This design was run with a modified .lib file in place of the original IHP SG13G2 PDK's. Gate delays, capacitances and power were changed (see the excerpt below), so these are not the results of the original IHP SG13G2. The PDK's .lef, .gds and wire RC files are unchanged.

<file path="src/rtl/dram_cmd_scheduler.sv">
// dram_cmd_scheduler: in-order request queue drained into timed closed-page ACT, RD/WR and PRE commands
module dram_cmd_scheduler #(
    parameter int QUEUE_DEPTH   = 16,
    parameter int T_RCD         = 24,
    parameter int T_CL          = 24,
    parameter int T_CWL         = 20,
    parameter int T_BURST       = 4,
    parameter int T_RP          = 24,
    parameter int ADDRESS_WIDTH = 32
) (
    input  logic                         clock,
    input  logic                         reset,
    input  logic                         req_valid,
    input  logic [1:0]                   req_op,
    input  logic [ADDRESS_WIDTH-1:0]     req_address,
    output logic                         req_ready,
    output logic                         cmd_valid,
    output logic [2:0]                   cmd_type,
    output logic [1:0]                   cmd_bank_group,
    output logic [1:0]                   cmd_bank,
    output logic [13:0]                  cmd_addr,
    output logic [$clog2(QUEUE_DEPTH):0] queue_count,
    output logic                         busy
);
    localparam int PW = $clog2(QUEUE_DEPTH);
    localparam int CW = PW + 1;
    localparam logic [1:0] OP_WRITE = 2'd1;
    localparam logic [1:0] OP_NOP   = 2'd3;
    localparam logic [2:0] CMD_ACT = 3'd1, CMD_RD = 3'd2, CMD_WR = 3'd3, CMD_PRE = 3'd4;

    typedef logic [15:0] cnt_t;
    typedef struct packed {
        logic        wr;
        logic [13:0] row;
        logic [1:0]  bg;
        logic [1:0]  bank;
        logic [10:0] col;
    } req_t;
    typedef enum logic [2:0] {IDLE, WAIT_RCD, ISSUE_RW, WAIT_DATA, PRECHARGE, WAIT_RP} state_t;

    req_t mem_q [QUEUE_DEPTH];
    req_t in_req, head, cur_q, cur_d;
    logic [PW-1:0] wr_ptr_q, wr_ptr_d, rd_ptr_q, rd_ptr_d;
    logic [CW-1:0] count_q, count_d;
    logic push, pop, start;
    state_t state_q, state_d;
    cnt_t cnt_q, cnt_d;
    logic cmd_valid_q, cmd_valid_d;
    logic [2:0] cmd_type_q, cmd_type_d;
    logic [1:0] cmd_bg_q, cmd_bg_d, cmd_bank_q, cmd_bank_d;
    logic [13:0] cmd_addr_q, cmd_addr_d;
    logic unused_addr;

    assign unused_addr = ^req_address[2:0];
    assign in_req = '{wr: req_op == OP_WRITE, row: req_address[31:18], bg: req_address[7:6],
                      bank: req_address[9:8], col: {req_address[17:10], req_address[5:3]}};
    assign head      = mem_q[rd_ptr_q];
    assign req_ready = count_q < CW'(QUEUE_DEPTH);
    assign push      = req_valid && req_ready && req_op != OP_NOP;
    // The final WAIT_RP cycle behaves as IDLE so back-to-back ACTs lose no cycle
    assign start     = state_q == IDLE || (state_q == WAIT_RP && cnt_q == '0);
    assign pop       = start && count_q != '0;
    assign count_d   = count_q + CW'(push) - CW'(pop);
    assign wr_ptr_d  = wr_ptr_q + PW'(push);
    assign rd_ptr_d  = rd_ptr_q + PW'(pop);

    always_comb begin
        state_d     = state_q;
        cnt_d       = cnt_q;
        cur_d       = cur_q;
        cmd_valid_d = 1'b0;
        cmd_type_d  = '0;
        cmd_bg_d    = '0;
        cmd_bank_d  = '0;
        cmd_addr_d  = '0;
        if (start) begin
            state_d = pop ? (T_RCD > 1 ? WAIT_RCD : ISSUE_RW) : IDLE;
            if (pop) begin
                cur_d       = head;
                cnt_d       = cnt_t'(T_RCD > 1 ? T_RCD - 2 : 0);
                cmd_valid_d = 1'b1;
                cmd_type_d  = CMD_ACT;
                cmd_bg_d    = head.bg;
                cmd_bank_d  = head.bank;
                cmd_addr_d  = head.row;
            end
        end else begin
            unique case (state_q)
                WAIT_RCD: begin
                    state_d = cnt_q == '0 ? ISSUE_RW : WAIT_RCD;
                    cnt_d   = cnt_q - cnt_t'(1);
                end
                ISSUE_RW: begin
                    state_d     = WAIT_DATA;
                    cnt_d       = cnt_t'(cur_q.wr ? T_CWL + T_BURST - 2 : T_CL + T_BURST - 2);
                    cmd_valid_d = 1'b1;
                    cmd_type_d  = cur_q.wr ? CMD_WR : CMD_RD;
                    cmd_bg_d    = cur_q.bg;
                    cmd_bank_d  = cur_q.bank;
                    cmd_addr_d  = {3'b000, cur_q.col};
                end
                WAIT_DATA: begin
                    state_d = cnt_q == '0 ? PRECHARGE : WAIT_DATA;
                    cnt_d   = cnt_q - cnt_t'(1);
                end
                PRECHARGE: begin
                    state_d     = WAIT_RP;
                    cnt_d       = cnt_t'(T_RP - 1);
                    cmd_valid_d = 1'b1;
                    cmd_type_d  = CMD_PRE;
                    cmd_bg_d    = cur_q.bg;
                    cmd_bank_d  = cur_q.bank;
                end
                WAIT_RP: cnt_d = cnt_q - cnt_t'(1);
                default: state_d = IDLE;
            endcase
        end
    end

    always_ff @(posedge clock) begin
        if (reset) begin
            state_q     <= IDLE;
            cnt_q       <= '0;
            cur_q       <= '0;
            count_q     <= '0;
            wr_ptr_q    <= '0;
            rd_ptr_q    <= '0;
            cmd_valid_q <= 1'b0;
            cmd_type_q  <= '0;
            cmd_bg_q    <= '0;
            cmd_bank_q  <= '0;
            cmd_addr_q  <= '0;
        end else begin
            state_q     <= state_d;
            cnt_q       <= cnt_d;
            cur_q       <= cur_d;
            count_q     <= count_d;
            wr_ptr_q    <= wr_ptr_d;
            rd_ptr_q    <= rd_ptr_d;
            cmd_valid_q <= cmd_valid_d;
            cmd_type_q  <= cmd_type_d;
            cmd_bg_q    <= cmd_bg_d;
            cmd_bank_q  <= cmd_bank_d;
            cmd_addr_q  <= cmd_addr_d;
        end
    end

    always_ff @(posedge clock) begin
        if (push && !reset) mem_q[wr_ptr_q] <= in_req;
    end

    assign cmd_valid      = cmd_valid_q;
    assign cmd_type       = cmd_type_q;
    assign cmd_bank_group = cmd_bg_q;
    assign cmd_bank       = cmd_bank_q;
    assign cmd_addr       = cmd_addr_q;
    assign queue_count    = count_q;
    assign busy           = state_q != IDLE;
endmodule
</file>
<file path="config.mk">
export PLATFORM = ihp-sg13g2
export DESIGN_NAME = dram_cmd_scheduler
export DESIGN_NICKNAME = d
export VERILOG_FILES = /design/src/rtl/dram_cmd_scheduler.sv
export SDC_FILE = /design/constraint.sdc
export NUM_CORES = 1
export LEC_CHECK = 0
export BUFFER_PORTS_ARGS = -buffer_cell sg13g2_buf_2
export CAP_MARGIN = 30
export CORE_ASPECT_RATIO = 0.7
export CORE_MARGIN = 20
export CORE_UTILIZATION = 45
export CTS_CLUSTER_DIAMETER = 150
export CTS_CLUSTER_SIZE = 8
export DETAILED_ROUTE_END_ITERATION = 7
export GPL_TIMING_DRIVEN = 0
export LIB_FILES = /design/modified/sg13g2_stdcell_typ_1p20V_25C.lib
export PLACE_DENSITY_LB_ADDON = 0.3
export SLEW_MARGIN = 10
export SYNTH_ARGS = -nofsm -noshare
export SYNTH_HDL_FRONTEND = slang
export SYNTH_SLANG_ARGS = --single-unit
</file>
<file path="constraint.sdc">
create_clock -name clock -period 2.3 [get_ports clock]
set_input_delay 0.69 -clock clock [delete_from_list [all_inputs] [get_ports clock]]
set_output_delay 0.69 -clock clock [all_outputs]
set_load 0.005 [all_outputs]
</file>
<file path="ihp-sg13g2_excerpts/config.mk">
# From ihp-sg13g2/config.mk (excerpt)
# A value set with ?= is a default, which the design's own settings replace.
export DONT_USE_CELLS += \
sg13g2_lgcp_1 \
sg13g2_sighold \
sg13g2_slgcp_1 \
sg13g2_dfrbp_2
export IO_PLACER_V ?= Metal2
export IO_PLACER_H ?= Metal3
export CORE_MARGIN ?= 17.5
export PLACE_DENSITY ?= 0.65
export MIN_ROUTING_LAYER    ?= Metal2
export MAX_ROUTING_LAYER    ?= Metal5
</file>
<file path="ihp-sg13g2_excerpts/tech.lef">
# From ihp-sg13g2/lef/sg13g2_tech.lef (excerpt)
LAYER Metal2
  TYPE ROUTING ;
  DIRECTION VERTICAL ;
  PITCH 0.48 ;
  WIDTH 0.20 ;
END Metal2
LAYER Metal3
  TYPE ROUTING ;
  DIRECTION HORIZONTAL ;
  PITCH 0.42 ;
  WIDTH 0.20 ;
END Metal3
LAYER Metal4
  TYPE ROUTING ;
  DIRECTION VERTICAL ;
  PITCH 0.48 ;
  WIDTH 0.20 ;
END Metal4
LAYER Metal5
  TYPE ROUTING ;
  DIRECTION HORIZONTAL ;
  PITCH 0.42 ;
  WIDTH 0.20 ;
END Metal5
# From ihp-sg13g2/lef/sg13g2_stdcell.lef (excerpt)
SITE CoreSite
  CLASS CORE ;
  SIZE 0.48 BY 3.78 ;
END CoreSite
</file>
<file path="ihp-sg13g2_excerpts/setRC.tcl">
# From ihp-sg13g2/setRC.tcl (excerpt)
# Resistance in kohm and capacitance in pF, per um of wire. Final timing uses extracted values instead.
set_layer_rc -layer Metal2 -resistance 2.53519E-03 -capacitance 1.69121E-04
set_layer_rc -layer Metal3 -resistance 1.54329E-03 -capacitance 1.82832E-04
set_layer_rc -layer Metal4 -resistance 6.31424E-04 -capacitance 1.66454E-04
set_layer_rc -layer Metal5 -resistance 6.84051E-04 -capacitance 8.57431E-05
set_wire_rc -signal -resistance 2.07259E-03 -capacitance 1.73072E-04
set_wire_rc -clock -resistance 2.48603E-03 -capacitance 1.44812E-04
</file>
<file path="ihp-sg13g2_excerpts/modified/cells.lib">
/* Modified .lib (not the original IHP SG13G2 values) */
/* An excerpt, not the whole library; the values are the modified ones that the flow read. It holds,
   for a selection of cell families, the type with the most instances after synthesis of the first
   run. Some cells of the worst setup path after synthesis of the first run are included. Delay
   tables are given for some arcs of that path, cut to the rows and columns near its slews and
   loads. Of an arc's conditions, only those that set its delay on the path are kept. Further tables
   are examples, with their first few index points only. Other cells, attributes and tables are
   omitted. */
/* /design/modified/sg13g2_stdcell_typ_1p20V_25C.lib (modified) */
library (sg13g2_stdcell_typ_1p20V_25C) {
  delay_model : table_lookup;
  capacitive_load_unit (1,pf);
  leakage_power_unit : "1pW";
  time_unit : "1ns";
  voltage_unit : "1V";
  nom_voltage : 1.2;
  power_lut_template (POWER_7x7ds1) {
    variable_1 : input_transition_time;
    variable_2 : total_output_net_capacitance;
  }
  lu_table_template (TIMING_DELAY_7x7ds1) {
    variable_1 : input_net_transition;
    variable_2 : total_output_net_capacitance;
  }
  power_lut_template (passive_POWER_7x1ds1) {
    variable_1 : input_transition_time;
  }
  cell (sg13g2_a21oi_1) {
    area : 9.072;
    cell_leakage_power : 176.295;
    pin (Y) {
      direction : "output";
      function : "!((A1*A2)+B1)";
      timing () {
        related_pin : "A1";
        timing_sense : negative_unate;
        timing_type : combinational;
        cell_rise (TIMING_DELAY_7x7ds1) {
          index_1 ("0.0186, 0.0966");
          index_2 ("0.001, 0.0234, 0.039");
          values ( \
            "0.0600451, 0.22874, 0.343982", \
            "0.0929892, 0.270287, 0.386072" \
          );
        }
      }
    }
    pin (A1) {
      direction : "input";
      capacitance : 0.00283308;
    }
    pin (A2) {
      direction : "input";
      capacitance : 0.00286652;
    }
    pin (B1) {
      direction : "input";
      capacitance : 0.00270559;
    }
  }
  cell (sg13g2_and2_1) {
    area : 9.072;
    cell_leakage_power : 184.397;
    pin (X) {
      direction : "output";
      function : "(A*B)";
      timing () {
        related_pin : "A";
        timing_sense : positive_unate;
        timing_type : combinational;
        cell_rise (TIMING_DELAY_7x7ds1) {
          index_1 ("0.0186, 0.0966");
          index_2 ("0.001, 0.0234, 0.039");
          values ( \
            "0.0596677, 0.121574, 0.160907", \
            "0.0886385, 0.151421, 0.190685" \
          );
        }
      }
    }
    pin (A) {
      direction : "input";
      capacitance : 0.00221203;
    }
    pin (B) {
      direction : "input";
      capacitance : 0.00220642;
    }
  }
  cell (sg13g2_buf_1) {
    area : 7.2576;
    cell_leakage_power : 183.126;
    pin (X) {
      direction : "output";
      function : "A";
      timing () {
        related_pin : "A";
        timing_sense : positive_unate;
        timing_type : combinational;
        cell_rise (TIMING_DELAY_7x7ds1) {
          index_1 ("0.0186, 0.0966");
          index_2 ("0.001, 0.0234");
          values ( \
            "0.0482099, 0.111856", \
            "0.0804851, 0.144751" \
          );
        }
      }
      internal_power () {
        related_pin : "A";
        rise_power (POWER_7x7ds1) {
          index_1 ("0.0186, 0.0966, 0.174");
          index_2 ("0.001, 0.0234");
          values ( \
            "0.00394295, 0.00422585", \
            "0.0037557, 0.00398759", \
            "0.00378192, 0.00395202" \
          );
        }
      }
    }
    pin (A) {
      direction : "input";
      capacitance : 0.00169754;
    }
  }
  cell (sg13g2_buf_2) {
    area : 9.072;
    pin (X) {
      direction : "output";
      function : "A";
      timing () {
        related_pin : "A";
        timing_sense : positive_unate;
        timing_type : combinational;
        cell_rise (TIMING_DELAY_7x7ds1) {
          index_1 ("0.0186, 0.0966, 0.174");
          index_2 ("0.001, 0.0468");
          values ( \
            "0.0543863, 0.122416", \
            "0.0907031, 0.159781", \
            "0.114201, 0.184716" \
          );
        }
        cell_fall (TIMING_DELAY_7x7ds1) {
          index_1 ("0.0186, 0.0966, 0.174");
          index_2 ("0.001, 0.0468");
          values ( \
            "0.0592163, 0.118891", \
            "0.0944088, 0.155345", \
            "0.117547, 0.18033" \
          );
        }
      }
    }
    pin (A) {
      direction : "input";
      capacitance : 0.00196444;
    }
  }
  cell (sg13g2_dfrbpq_1) {
    area : 48.9888;
    cell_leakage_power : 433.939;
    pin (Q) {
      direction : "output";
      function : "IQ";
      timing () {
        related_pin : "CLK";
        timing_sense : non_unate;
        timing_type : rising_edge;
        cell_rise (TIMING_DELAY_7x7ds1) {
          index_1 ("0.0186, 0.0966");
          index_2 ("0.001, 0.0234, 0.039");
          values ( \
            "0.239157, 0.338981, 0.405254", \
            "0.296641, 0.397344, 0.463795" \
          );
        }
      }
    }
    pin (CLK) {
      direction : "input";
      capacitance : 0.00207726;
      internal_power () {
        rise_power (passive_POWER_7x1ds1) {
          index_1 ("0.0186, 0.0966");
          values ( \
            "0.00762229, 0.00735574" \
          );
        }
      }
    }
    pin (D) {
      direction : "input";
      capacitance : 0.00106471;
    }
    pin (RESET_B) {
      direction : "input";
      capacitance : 0.00381499;
    }
    ff (IQ,IQN) {
      clear : "RESET_B'";
      clocked_on : "CLK";
      next_state : "D";
    }
  }
  cell (sg13g2_inv_1) {
    area : 5.4432;
    cell_leakage_power : 71.8236;
    pin (Y) {
      direction : "output";
      function : "!(A)";
      timing () {
        related_pin : "A";
        timing_sense : negative_unate;
        timing_type : combinational;
        cell_rise (TIMING_DELAY_7x7ds1) {
          index_1 ("0.0186, 0.0966");
          index_2 ("0.001, 0.0234, 0.039");
          values ( \
            "0.0195365, 0.0806521, 0.12173", \
            "0.0378417, 0.12101, 0.163725" \
          );
        }
      }
    }
    pin (A) {
      direction : "input";
      capacitance : 0.00263805;
    }
  }
  cell (sg13g2_mux2_1) {
    area : 18.144;
    cell_leakage_power : 224.168;
    pin (X) {
      direction : "output";
      function : "(!S*A0)+(S*A1)";
      timing () {
        related_pin : "S";
        timing_sense : negative_unate;
        timing_type : combinational;
        when : "(A0 * !A1)";
        cell_fall (TIMING_DELAY_7x7ds1) {
          index_1 ("0.0186, 0.0966");
          index_2 ("0.001, 0.0234");
          values ( \
            "0.235632, 0.347963", \
            "0.292386, 0.404595" \
          );
        }
      }
      internal_power () {
        related_pin : "S";
        rise_power (POWER_7x7ds1) {
          index_1 ("0.0186, 0.0966");
          index_2 ("0.001, 0.0234");
          values ( \
            "0.00471992, 0.00491783", \
            "0.00467242, 0.0048603" \
          );
        }
      }
    }
    pin (A0) {
      direction : "input";
      capacitance : 0.00228005;
    }
    pin (A1) {
      direction : "input";
      capacitance : 0.00236538;
    }
    pin (S) {
      direction : "input";
      capacitance : 0.00414125;
    }
  }
  cell (sg13g2_nand2b_1) {
    area : 9.072;
    pin (Y) {
      direction : "output";
      function : "!(!A_N*B)";
      timing () {
        related_pin : "B";
        timing_sense : negative_unate;
        timing_type : combinational;
        cell_fall (TIMING_DELAY_7x7ds1) {
          index_1 ("0.0186, 0.0966, 0.174");
          index_2 ("0.001, 0.0234");
          values ( \
            "0.052619, 0.184183", \
            "0.085025, 0.233473", \
            "0.104842, 0.276375" \
          );
        }
      }
    }
    pin (A_N) {
      direction : "input";
      capacitance : 0.00163679;
    }
    pin (B) {
      direction : "input";
      capacitance : 0.00220852;
    }
  }
  cell (sg13g2_nand3_1) {
    area : 9.072;
    cell_leakage_power : 152.573;
    pin (Y) {
      direction : "output";
      function : "!(A*B*C)";
    }
    pin (A) {
      direction : "input";
      capacitance : 0.00210223;
    }
    pin (B) {
      direction : "input";
      capacitance : 0.00219693;
    }
    pin (C) {
      direction : "input";
      capacitance : 0.00217479;
    }
  }
  cell (sg13g2_nor2_1) {
    area : 7.2576;
    cell_leakage_power : 111.947;
    pin (Y) {
      direction : "output";
      function : "!(A+B)";
    }
    pin (A) {
      direction : "input";
      capacitance : 0.00249336;
    }
    pin (B) {
      direction : "input";
      capacitance : 0.00239363;
    }
  }
  cell (sg13g2_nor3_1) {
    area : 9.072;
    pin (Y) {
      direction : "output";
      function : "!(A+B+C)";
      timing () {
        related_pin : "C";
        timing_sense : negative_unate;
        timing_type : combinational;
        cell_rise (TIMING_DELAY_7x7ds1) {
          index_1 ("0.0186, 0.0966, 0.174");
          index_2 ("0.001, 0.0234");
          values ( \
            "0.0533209, 0.248226", \
            "0.0775302, 0.27676", \
            "0.0935058, 0.306178" \
          );
        }
      }
    }
    pin (A) {
      direction : "input";
      capacitance : 0.002469;
    }
    pin (B) {
      direction : "input";
      capacitance : 0.00247825;
    }
    pin (C) {
      direction : "input";
      capacitance : 0.00237698;
    }
  }
  cell (sg13g2_nor4_2) {
    area : 21.7728;
    pin (Y) {
      direction : "output";
      function : "!(A+B+C+D)";
      timing () {
        related_pin : "C";
        timing_sense : negative_unate;
        timing_type : combinational;
        cell_rise (TIMING_DELAY_7x7ds1) {
          index_1 ("0.0186, 0.0966, 0.174");
          index_2 ("0.001, 0.0468");
          values ( \
            "0.0887449, 0.355511", \
            "0.11171, 0.38085", \
            "0.127148, 0.404409" \
          );
        }
      }
    }
    pin (A) {
      direction : "input";
      capacitance : 0.00472228;
    }
    pin (B) {
      direction : "input";
      capacitance : 0.00468807;
    }
    pin (C) {
      direction : "input";
      capacitance : 0.00465109;
    }
    pin (D) {
      direction : "input";
      capacitance : 0.00453786;
    }
  }
  cell (sg13g2_o21ai_1) {
    area : 9.072;
    cell_leakage_power : 136.771;
    pin (Y) {
      direction : "output";
      function : "!((A1+A2)*B1)";
      timing () {
        related_pin : "A1";
        timing_sense : negative_unate;
        timing_type : combinational;
        cell_rise (TIMING_DELAY_7x7ds1) {
          index_1 ("0.0186, 0.0966");
          index_2 ("0.001, 0.0234");
          values ( \
            "0.115636, 0.386875", \
            "0.164953, 0.442935" \
          );
        }
      }
    }
    pin (A1) {
      direction : "input";
      capacitance : 0.00350641;
    }
    pin (A2) {
      direction : "input";
      capacitance : 0.00347422;
    }
    pin (B1) {
      direction : "input";
      capacitance : 0.00333802;
    }
  }
  cell (sg13g2_or2_1) {
    area : 9.072;
    cell_leakage_power : 181.534;
    pin (X) {
      direction : "output";
      function : "(A+B)";
      timing () {
        related_pin : "A";
        timing_sense : positive_unate;
        timing_type : combinational;
        cell_rise (TIMING_DELAY_7x7ds1) {
          index_1 ("0.0186, 0.0966");
          index_2 ("0.001, 0.0234, 0.039");
          values ( \
            "0.0952597, 0.206756, 0.280158", \
            "0.158066, 0.270447, 0.343939" \
          );
        }
      }
    }
    pin (A) {
      direction : "input";
      capacitance : 0.00266625;
    }
    pin (B) {
      direction : "input";
      capacitance : 0.00248089;
    }
  }
  cell (sg13g2_tiehi) {
    area : 7.2576;
    cell_leakage_power : 86.5185;
    pin (L_HI) {
      direction : "output";
      function : "1";
    }
  }
  cell (sg13g2_xnor2_1) {
    area : 14.5152;
    cell_leakage_power : 216.191;
    pin (Y) {
      direction : "output";
      function : "!(A^B)";
      timing () {
        related_pin : "A";
        timing_sense : non_unate;
        timing_type : combinational;
        cell_rise (TIMING_DELAY_7x7ds1) {
          index_1 ("0.0186, 0.0966");
          index_2 ("0.001, 0.0234, 0.039");
          values ( \
            "0.0603797, 0.206921, 0.306745", \
            "0.090951, 0.242627, 0.342856" \
          );
        }
      }
    }
    pin (A) {
      direction : "input";
      capacitance : 0.00399147;
    }
    pin (B) {
      direction : "input";
      capacitance : 0.0036127;
    }
  }
}
</file>
Results with the modified .lib:
=== Word level (Yosys, flattened, before mapping) ===
Memories as Yosys holds them, arrays and structs flattened. A register that Yosys moved wholly into a read port is not among the register bits.
Index checks and enable logic that the tools add are counted.

* Add/sub/neg operators: 5
* $lt $le $gt $ge: 1
* Eq/ne operators: 9
* Mux-type cells: 27
* Reductions and logical operators: 16

{| class="wikitable"
|+ Operator list
! cell !! number
|-
| case mux 16 bit (3 select lines) || 1
|-
| two-way mux 16 bit || 2
|-
| two-way mux 14 bit || 2
|-
| zero test 16 bit || 1
|-
| subtractor 16 x 1 -> 16 bit, second input constant || 1
|-
| case mux 3 bit (5 select lines) || 1
|-
| two-way mux 2 bit || 7
|-
| two-way mux 11 bit || 1
|-
| two-way mux 3 bit || 3
|-
| adder 4 x 1 -> 4 bit || 2
|-
| two-way mux 4 bit || 2
|-
| two-way mux 1 bit || 7
|-
| == test 3 x 2 -> 1 bit, second input constant || 2
|-
| == test 3 bit, second input constant || 2
|-
| != test 2 bit, second input constant || 3
|-
| case mux 3 bit (2 select lines) || 1
|-
| adder 5 x 1 -> 5 bit || 1
|-
| logical AND 1 bit || 5
|-
| less-than comparator 5 bit, second input constant || 1
|-
| nonzero test 5 bit || 1
|-
| subtractor 5 x 1 -> 5 bit || 1
|-
| AND reduction 2 bit || 2
|-
| nonzero test 4 bit || 1
|-
| == test 3 x 1 -> 1 bit, second input constant || 1
|-
| 7 further kinds || 7
|}

* Flip-flop bits (word level): 70
* Bits in writable memories: 480
* Input bits: 37
* Output and inout bits: 29
* Memories kept: 1

{| class="wikitable"
|+ Memory list
! memory !! depth !! width !! rd ports !! clocked after Yosys merged registers in !! write ports !! line !! RTL
|-
| mem_q || 16 || 30 || 1 || 1 || 1 || 41 || <nowiki>req_t mem_q [QUEUE_DEPTH];</nowiki>
|}

=== Logic depth before layout (Yosys ltp) ===
Gate-level depths: netlist of the first run.

* Word-level depth: 6
* Gate-level depth with buffers: 10
* Mapped depth without buffers: 6

=== Worst setup path before layout of the first run ===
Ideal clock, no wire load.

* Path kind: input to register
* From: input req_valid
* To: memory mem_q[8][0] in the netlist's numbering
* Arrival time: 1.741 ns
* Slack: 0.361 ns
* Stages on the path: 9
* Path through: nand2b_1 > buf_2 > nor4_2 > nand2b_1 > buf_2 > nor3_1 > buf_1 > buf_2 > mux2_1

* Cells in the longest elaborated chain, start to end: 5

{| class="wikitable"
|+ Ends and longest elaborated chain
! element !! line !! RTL
|-
| start, declared || 13 || <nowiki>input logic req_valid,</nowiki>
|-
| logical AND 1 bit (2 in series) || 59 || <nowiki>assign push = req_valid && req_ready && req_op != OP_NOP;</nowiki>
|-
| logical AND 1 bit || 149 || <nowiki>if (push && !reset) mem_q[wr_ptr_q] <= in_req;</nowiki>
|-
| two-way mux 1 bit || 149 ||
|-
| two-way mux 1 bit (not written as such) || 149 ||
|-
| end, declared || 41 ||
|}

No other way between the ends.

=== Final worst setup path of the first run ===
* From: input req_op[1]
* To: memory mem_q[8][19] in the netlist's numbering

* Cells in the longest elaborated chain, start to end: 5

{| class="wikitable"
|+ Ends and longest elaborated chain
! element !! line !! RTL
|-
| start, declared || 14 || <nowiki>input logic [1:0] req_op,</nowiki>
|-
| != test 2 bit || 59 ||
|-
| logical AND 1 bit || 59 ||
|-
| logical AND 1 bit || 149 ||
|-
| two-way mux 1 bit || 149 ||
|-
| two-way mux 1 bit (not written as such) || 149 ||
|}

No other way between the ends.

=== Cells and area after synthesis of the first run, for the excerpt's cell types ===
{| class="wikitable"
|+ Instances and area
! library cell !! number !! area of all instances (um^2)
|-
| dfrbpq_1 || 550 || 26943.8
|-
| mux2_1 || 488 || 8854.3
|-
| buf_1 || 155 || 1124.9
|-
| buf_2 || 78 || 707.6
|-
| o21ai_1 || 58 || 526.2
|-
| nor2_1 || 56 || 406.4
|-
| a21oi_1 || 47 || 426.4
|-
| nand3_1 || 45 || 408.2
|-
| inv_1 || 31 || 168.7
|-
| nor3_1 || 21 || 190.5
|-
| and2_1 || 18 || 163.3
|-
| nand2b_1 || 11 || 99.8
|-
| or2_1 || 7 || 63.5
|-
| xnor2_1 || 5 || 72.6
|-
| nor4_2 || 4 || 87.1
|-
| tiehi || 1 || 7.3
|-
| other types (18) || 315 || 6805.1
|-
| total || 1890 || 47055.7
|}

=== Slew, load and delay along the worst setup path after synthesis of the first run ===
Ideal clock, no wire load.

* Path kind: input to register
* Arrival at the input port: 0.6900 ns

{| class="wikitable"
|+ Arc by arc
! library cell !! timing arc !! edges !! input slew (ns) !! load capacitance (pF) !! cell delay (ns) !! arrival at the output (ns)
|-
| nand2b_1 || B to Y || rise to fall || 0.0000 || 0.0019 || 0.0502 || 0.7402
|-
| buf_2 || A to X || fall to fall || 0.0387 || 0.0203 || 0.0936 || 0.8338
|-
| nor4_2 || C to Y || fall to rise || 0.0429 || 0.0114 || 0.1564 || 0.9902
|-
| nand2b_1 || B to Y || rise to fall || 0.1544 || 0.0019 || 0.1067 || 1.0969
|-
| buf_2 || A to X || fall to fall || 0.0580 || 0.0093 || 0.0879 || 1.1848
|-
| nor3_1 || C to Y || fall to rise || 0.0281 || 0.0017 || 0.0625 || 1.2474
|-
| buf_1 || A to X || rise to rise || 0.0648 || 0.0060 || 0.0816 || 1.3290
|-
| buf_2 || A to X || rise to rise || 0.0351 || 0.0418 || 0.1229 || 1.4518
|-
| mux2_1 || S to X || rise to fall || 0.0917 || 0.0011 || 0.2892 || 1.7410
|}

* Arrival time: 1.7410 ns
* Data required time: 2.1017 ns
* Slack: 0.3607 ns

Results with the modified .lib:
==> results.toml, run 1 <==
[global_route]
grt_start_max_net_pins = 17
global_route_usage_over_all_layers = 0.103
grt_pass1_vias = 18100
grt_pass1_wl_mm = 154
grt-ovfl-total = 0
grt_antenna_before_repair = 1

[detailed_routing]
antenna_left = 0
metal4_wirelength_mm = 2.29
routed-via-count = 17100
total_wire_length_after_detailed_routing_mm = 107
drcViolationCount = 0
wl_per_cell_um = 39.4
post_drt_via_cell_ratio = 6.27
route.metal3.wl_mm = 52.8
route.layer.metal2.wl_mm = 51.9
drt_iter0_markers = 973
drt-pass1-iter-count = 5

[place]
dpl_worst_slack_ns = -1.34
detailed_place_hpwl_mm = 81.5
gp_routability_congestion = 0.475
io_buffers = 32
dpl.cell_count = 2616

[yosys]
yosys.area_share.xor_xnor = 0.00185
synth_area_leaders = "sg13g2_dfrbpq_1, sg13g2_mux2_1, sg13g2_mux4_1"
synth_top_area_share = 0.573
syn_area_per_cell_um2 = 24.9
postSynthRegisterBits = 550
ys_warn_count = 1
synth-seq-area-share = 0.573
yosys_most_used_dff = "sg13g2_dfrbpq_1"
mappedNetlistArea_mm2 = 0.0471
simple_gate_portion_of_the_synthesized_area = 0.0581
post_synth_num_cell_types = 34
syn_inst = 1890
synth_top_area_cell = "sg13g2_dfrbpq_1"
synth.mux.area_fraction = 0.287
share_of_the_synthesized_area_in_compound_gates_ao_oa_aoi_oai = 0.0315
synth_comb_area_leader = "multiplexers"

[finish]
fraction_of_final_layout_cells_sized_beyond_drive_strength_1 = 0.123
finalNetCount = 2752
postLayoutCoreUtil = 0.566
post_layout_nonfiller_instances = 2725
layout-area-overhead-vs-synth_pct = 22.7
count_of_inserted_antenna_diode_cells = 0

[worst_setup_path]
required_ns = 2.39
path_max_fanout = 8
worst_setup_path_start_kind = "input pin"
worst-setup-path-type = "in2reg"
end_kind = "flop"
worstPathArrival_ns = 2.39
reg2reg_depth = 10

[flow_run]
timing.max_cap.violations = 0

[pwr]
finalPower_mw = 21.1
peakVddDrop_mv = 8.02
powerDensity_mw_per_mm2 = 366
p_leak_nw = 4560

[clock_tree]
clk_latency_ns = 0.29
cts_tree = "built"
cts.reportedPaths.clkPinSlew_ns = 0.02
cts-root-buf = "sg13g2_buf_16"
htree_num_levels = 4
cts_made_buffers = 86
cts-root-to-sink-buffers = 3
cts_sinks = 550

[timing]
timing.max_slew.rel_slack = 0.788
timing.setup.tns_ns = -0.00199
max_fanout_violation_count = 1
final_hold_viol_count = 0
fin_crit_sh = 1.00
timing_worst_slew_pin_value_ns = 0.530
fin_crit_ns = 2.30
maximum_clock_rate_mhz = 434
slew_viol_final = 0
finalSetupViolations = 1
finalClockSkew_ns = 0.00892
setup_ws_ns = -0.00199

[hold_path]
tightest_hold_check_type = "reg2reg"
hold_depth = 2

[floorplan]
n_tap_cell = 0
horiz_die_dim_um = 427
io-pin-count = 66
placement_rows = 70
initial_utilization = 0.461
placeableCoreArea_mm2 = 0.102
floorplan.die.height_um = 311
dieArea_mm2 = 0.132

[outcome]
result_of_the_run = "finished with violations"
failing_checks = "max-fanout violations, negative setup slack"
sequential cells by signal, indices dropped and copies added (netlist names), 3 cells and up:
register / count
cur_q: 16
queue_count: 5
cmd_type: 3
rd_ptr_q: 4
state_q: 3
cmd_addr: 14
mem_q: 480
wr_ptr_q: 4
cnt_q: 16
where the power goes:
part	switching, mW	internal, mW
Sequential	0.328	10.0
Combinational	2.49	1.56
Clock	2.51	4.22
Total	5.32	15.8
per-stage QoR:
stage	instance area [um2]	hold WS (ns)
floorplan	51000	0.415
global placement	51300	0.436
detailed placement	52400	0.445
CTS	57300	0.456
global route	57800	0.497
finish	57800	0.456
timing repair:
action                                  4_1_cts  5_1_grt
resized for setup                           123       62
setup buffers                                 4        8
endpoints found under the setup margin      190      139
hold buffers                                  0        0
pin swaps                                    15       19
path summary, 6_finish.rpt:
path	from	slack, ns	to
hold reg to reg	mem_q[15][29]	0.46	mem_q[15][29]
hold / removal	mem_q[15][29]	0.46	mem_q[15][29]
setup reg to reg	rd_ptr_q[2]	0.07	cmd_addr[1]
setup / recovery	req_op[1]	-0.002	mem_q[8][19]
Yosys cell counts (18+ instances only):
library cell     number
sg13g2_buf_1        155
sg13g2_and2_1        18
sg13g2_buf_2         78
sg13g2_nor2_1        56
sg13g2_nand3_1       45
sg13g2_a22oi_1       20
sg13g2_mux2_1       488
sg13g2_a21oi_1       47
sg13g2_dfrbpq_1     550
sg13g2_nor4_1        29
sg13g2_o21ai_1       58
sg13g2_nor2b_1       36
sg13g2_mux4_1       122
sg13g2_nand2_1       37
sg13g2_nor3_1        21
sg13g2_inv_1         31
per-layer routing:
layer   share of wire  track usage  vias up
Metal4          0.021     0.000658       12
Metal1              -            -     8493
Metal2           0.48        0.227     8181
Metal5         0.0032     0.000837        -
Metal3           0.49        0.187      399
layout by cell type (no fill, tap or decap), types with 6 or more instances in the layout:
cell	synthesis	final
sg13g2_a21o_1	11	10
sg13g2_a21oi_1	47	46
sg13g2_a221oi_1	12	12
sg13g2_a22oi_1	20	20
sg13g2_and2_1	18	18
sg13g2_buf_1	155	220
sg13g2_buf_16	3	106
sg13g2_buf_2	78	150
sg13g2_buf_4	11	37
sg13g2_buf_8	0	19
sg13g2_dfrbpq_1	550	549
sg13g2_inv_1	31	31
sg13g2_mux2_1	488	488
sg13g2_mux4_1	122	122
sg13g2_nand2_1	37	31
sg13g2_nand2_2	0	6
sg13g2_nand2b_1	11	11
sg13g2_nand3_1	45	45
sg13g2_nand4_1	16	16
sg13g2_nor2_1	56	55
sg13g2_nor2b_1	36	36
sg13g2_nor3_1	21	19
sg13g2_nor4_1	29	26
sg13g2_nor4_2	4	7
sg13g2_o21ai_1	58	58
sg13g2_or2_1	7	7
sg13g2_tiehi	1	550
final cells by class:
class	instances	area [um2]
plain buffers	246	2320
clock buffers	97	4400
clock inverters	1	7.26
fillers	4982	44400
inverters	31	169
multi-input cells	1061	17900
flip-flops and latches	550	26900
tie cells	550	3990
repair buffers	189	2030
critical path, stage by stage:
cell and delay (ns):
sg13g2_buf_2 0.08, sg13g2_and2_1 0.07, sg13g2_buf_1 0.18, sg13g2_nor4_2 0.22
sg13g2_nand2b_1 0.12, sg13g2_buf_2 0.10, sg13g2_nor3_1 0.07, sg13g2_buf_1 0.13
sg13g2_buf_2 0.13, sg13g2_buf_2 0.23, sg13g2_mux2_1 0.36
kinds of logic (layout without fill, tap and decap cells):
kind of cell	Yosys count	after routing
buffers and inverters	278	564
DFF	550	550
muxes	610	610
AOI/OAI and AO/OA	148	148
other	1	550
and+or+nand+nor	297	297
xor gates and xnor gates	6	6
No activity file was read; power rests on OpenSTA's default activity.
==> run 2, diff against run 1 <==
--- a/config.mk
+++ b/config.mk
@@ -9,7 +9,7 @@
 export CAP_MARGIN = 30
 export CORE_ASPECT_RATIO = 0.7
 export CORE_MARGIN = 20
-export CORE_UTILIZATION = 45
+export CORE_UTILIZATION = 50
 export CTS_CLUSTER_DIAMETER = 150
 export CTS_CLUSTER_SIZE = 8
 export DETAILED_ROUTE_END_ITERATION = 7
Results with the modified .lib:
==> run 2 against run 1 <==
Compared with the run above: the run still ends with max-fanout violations, negative setup slack unresolved; utilization up 5.4 points; maximum frequency fell by 0.21%; clock skew is 0.0017 ns lower; clock power is essentially flat; wire length decreased by 0.46%; register-to-register slack lost 0.07 ns; global-route usage rose by 1.1 points; cell count about the same; worst setup slack got worse by 0.0047 ns; largest cell class unchanged; largest power group unchanged.
==> results.toml, run 2 (synthesis results as in run 1) <==
[outcome]
result_of_the_run = "finished with violations"
failing_checks = "max-fanout violations, negative setup slack"

[global_route]
global_route_usage_over_all_layers = 0.114
grt_start_max_net_pins = 17
grt_pass1_vias = 18300
grt_pass1_wl_mm = 153
grt_antenna_before_repair = 1
grt-ovfl-total = 0

[worst_setup_path]
max_stage_delay_ns = 0.39
rr_endpoint = "cmd_addr[3]"
worst-setup-path-type = "in2reg"
path_max_fanout = 8
worst_setup_path_start_kind = "input pin"
worstPathCellList = "buf_2 -> and2_1 -> buf_1 -> nor4_2 -> buf_2 -> buf_1 -> nand3_1 -> buf_1 -> buf_1 -> buf_1 -> mux2_1"
worstPathArrival_ns = 2.39
reg2reg_slack_ns = 0
critPathMostFrequentCell = "sg13g2_buf_1"
required_ns = 2.39
end_kind = "flop"
timing.critical_path.slowest_stage_cell = "sg13g2_mux2_1"
reg2reg_depth = 9
worst_r2r_startpoint = "rd_ptr_q[3]"

[finish]
largest_registers = "mem_q (480), cnt_q (16), cur_q (16)"
post_layout_nonfiller_instances = 2727
count_of_inserted_antenna_diode_cells = 0
finalNetCount = 2754
postLayoutCoreUtil = 0.619
most-common-layout-cells = "sg13g2_tiehi, sg13g2_dfrbpq_1, sg13g2_mux2_1"
fraction_of_final_layout_cells_sized_beyond_drive_strength_1 = 0.116
layout_commonest_cell = "sg13g2_tiehi"
largest_register_ffs = 480
layout-area-overhead-vs-synth_pct = 22.1
largest-register = "mem_q"
fin_area_mm2 = 0.0574

[clock_tree]
cts-root-buf = "sg13g2_buf_16"
cts_tree = "built"
hold_buffers = 0
cts_made_buffers = 86
htree_num_levels = 4
cts-root-to-sink-buffers = 3
cts_sinks = 550
cts.reportedPaths.clkPinSlew_ns = 0.02
clk_latency_ns = 0.29

[hold_path]
hold_depth = 2
tightest_hold_check_type = "reg2reg"
hold_crit_start = "mem_q[14][29]"
hold_path_end = "mem_q[14][29]"

[place]
detailed_place_hpwl_mm = 80.5
dpl.cell_count = 2616
io_buffers = 32
gp_routability_congestion = 0.476
dpl_cell_area_mm2 = 0.0524

[pwr]
pwr-share-clk = 0.319
p_leak_nw = 3700
internal-power_mw = 15.8
seq_power_share = 0.492
power.share.combinational = 0.190
finalPower_mw = 21.1
powerDensity_mw_per_mm2 = 367
peakVddDrop_mv = 7.64
swShare = 0.251
power.net_switching_mw = 5.29

[timing]
fin_crit_sh = 1.00
timing_worst_slew_pin_value_ns = 0.493
setup_ws_ns = -0.00673
max_fanout_violation_count = 1
timing.max_slew.rel_slack = 0.803
maximum_clock_rate_mhz = 434
fin_crit_ns = 2.31
finalClockSkew_ns = 0.00719
final_hold_viol_count = 0
finalSetupViolations = 2
slew_viol_final = 0

[detailed_routing]
wl_per_cell_um = 39.2
drcViolationCount = 0
drt_iter0_markers = 1072
drt-pass1-iter-count = 4
routed-via-count = 17100
antenna_left = 0
total_wire_length_after_detailed_routing_mm = 107
post_drt_via_cell_ratio = 6.28

[flow_run]
timing.max_cap.violations = 0

[floorplan]
placeableCoreArea_mm2 = 0.0928
dieArea_mm2 = 0.121
horiz_die_dim_um = 407
io-pin-count = 66
floorplan.die.height_um = 297
n_tap_cell = 0
placement_rows = 67
initial_utilization = 0.507
==> run 2: cell count changes in the layout (fill, tap and decap cells not counted), moves of 2 or more <==
cell	change
sg13g2_buf_1	+15
sg13g2_buf_4	-8
sg13g2_buf_8	-8
sg13g2_buf_2	+6
sg13g2_buf_16	-3
sg13g2_nor3_1	+2
sg13g2_nor3_2	-2
==> run 2: layer usage <==
metal,GRT usage,up-vias,wire length [um]
Metal1,-,8500,-
Metal2,0.247,8111,50300
Metal3,0.208,494,52800
Metal4,0.00284,29,3490
Metal5,0.000309,-,306
==> run 2: worst max-delay path, delay by kind of cell <==
| kind | cells | cell delay (ns) |
|---|---|---|
| multiplexers | 1 | 0.39 |
| AND/OR/NAND/NOR | 3 | 0.21 |
| buffers and inverters | 7 | 1.10 |
==> run 2: how the worst max path moves through the flow <==
stage	startpoint	cells past startpoint	to	slack, ns
after floorplan	req_valid	9	mem_q[8][0]	0.36
after global placement	rd_ptr_q[1]	8	cmd_addr[5]	-0.22
after detailed placement	rd_ptr_q[2]	11	cmd_addr[0]	-1.33
after CTS	queue_count[4]	11	mem_q[11][25]	0.004
after global routing	queue_count[4]	10	mem_q[7][20]	-0.03
final	req_op[1]	11	mem_q[5][5]	-0.007
==> run 2: cell type report <==
cell class                      instances  area, um2
Fill cell                            4246      35300
Sequential cell                       550      26900
Multi-Input combinational cell       1061      17900
Clock buffer                           97       4400
Tie cell                              550       3990
Buffer                                245       2210
Timing Repair Buffer                  192       1860
Inverter                               31        169
Clock inverter                          1       7.26
==> run 2: timing repair <==
action,CTS,global route
setup endpoints to repair,208,313
gates resized for setup,94,40
pin swaps,12,18
setup buffers,5,10
==> run 2: power by group through the flow <==
| stage | combinational [mW] | clock, mW | sequential, mW |
|---|---|---|---|
| finish | 4.00 | 6.71 | 10.4 |
| CTS | 3.83 | 6.72 | 10.3 |
| global route | 4.36 | 7.07 | 10.4 |
| global placement | 3.47 | 0 | 10.4 |
| floorplan | 2.42 | 0 | 10.3 |
| detailed placement | 3.74 | 0 | 10.4 |
==> run 2: per-stage QoR <==
stage	TNS, ns	setup slack [ns]	hold slack, ns
final	-0.0109	-0.00673	0.477
after global routing	-0.365	-0.0301	0.496
after CTS	0	0.00357	0.462
after detailed placement	-139.22	-1.33	0.452
after global placement	-17.05	-0.220	0.435
after floorplan	0	0.361	0.415
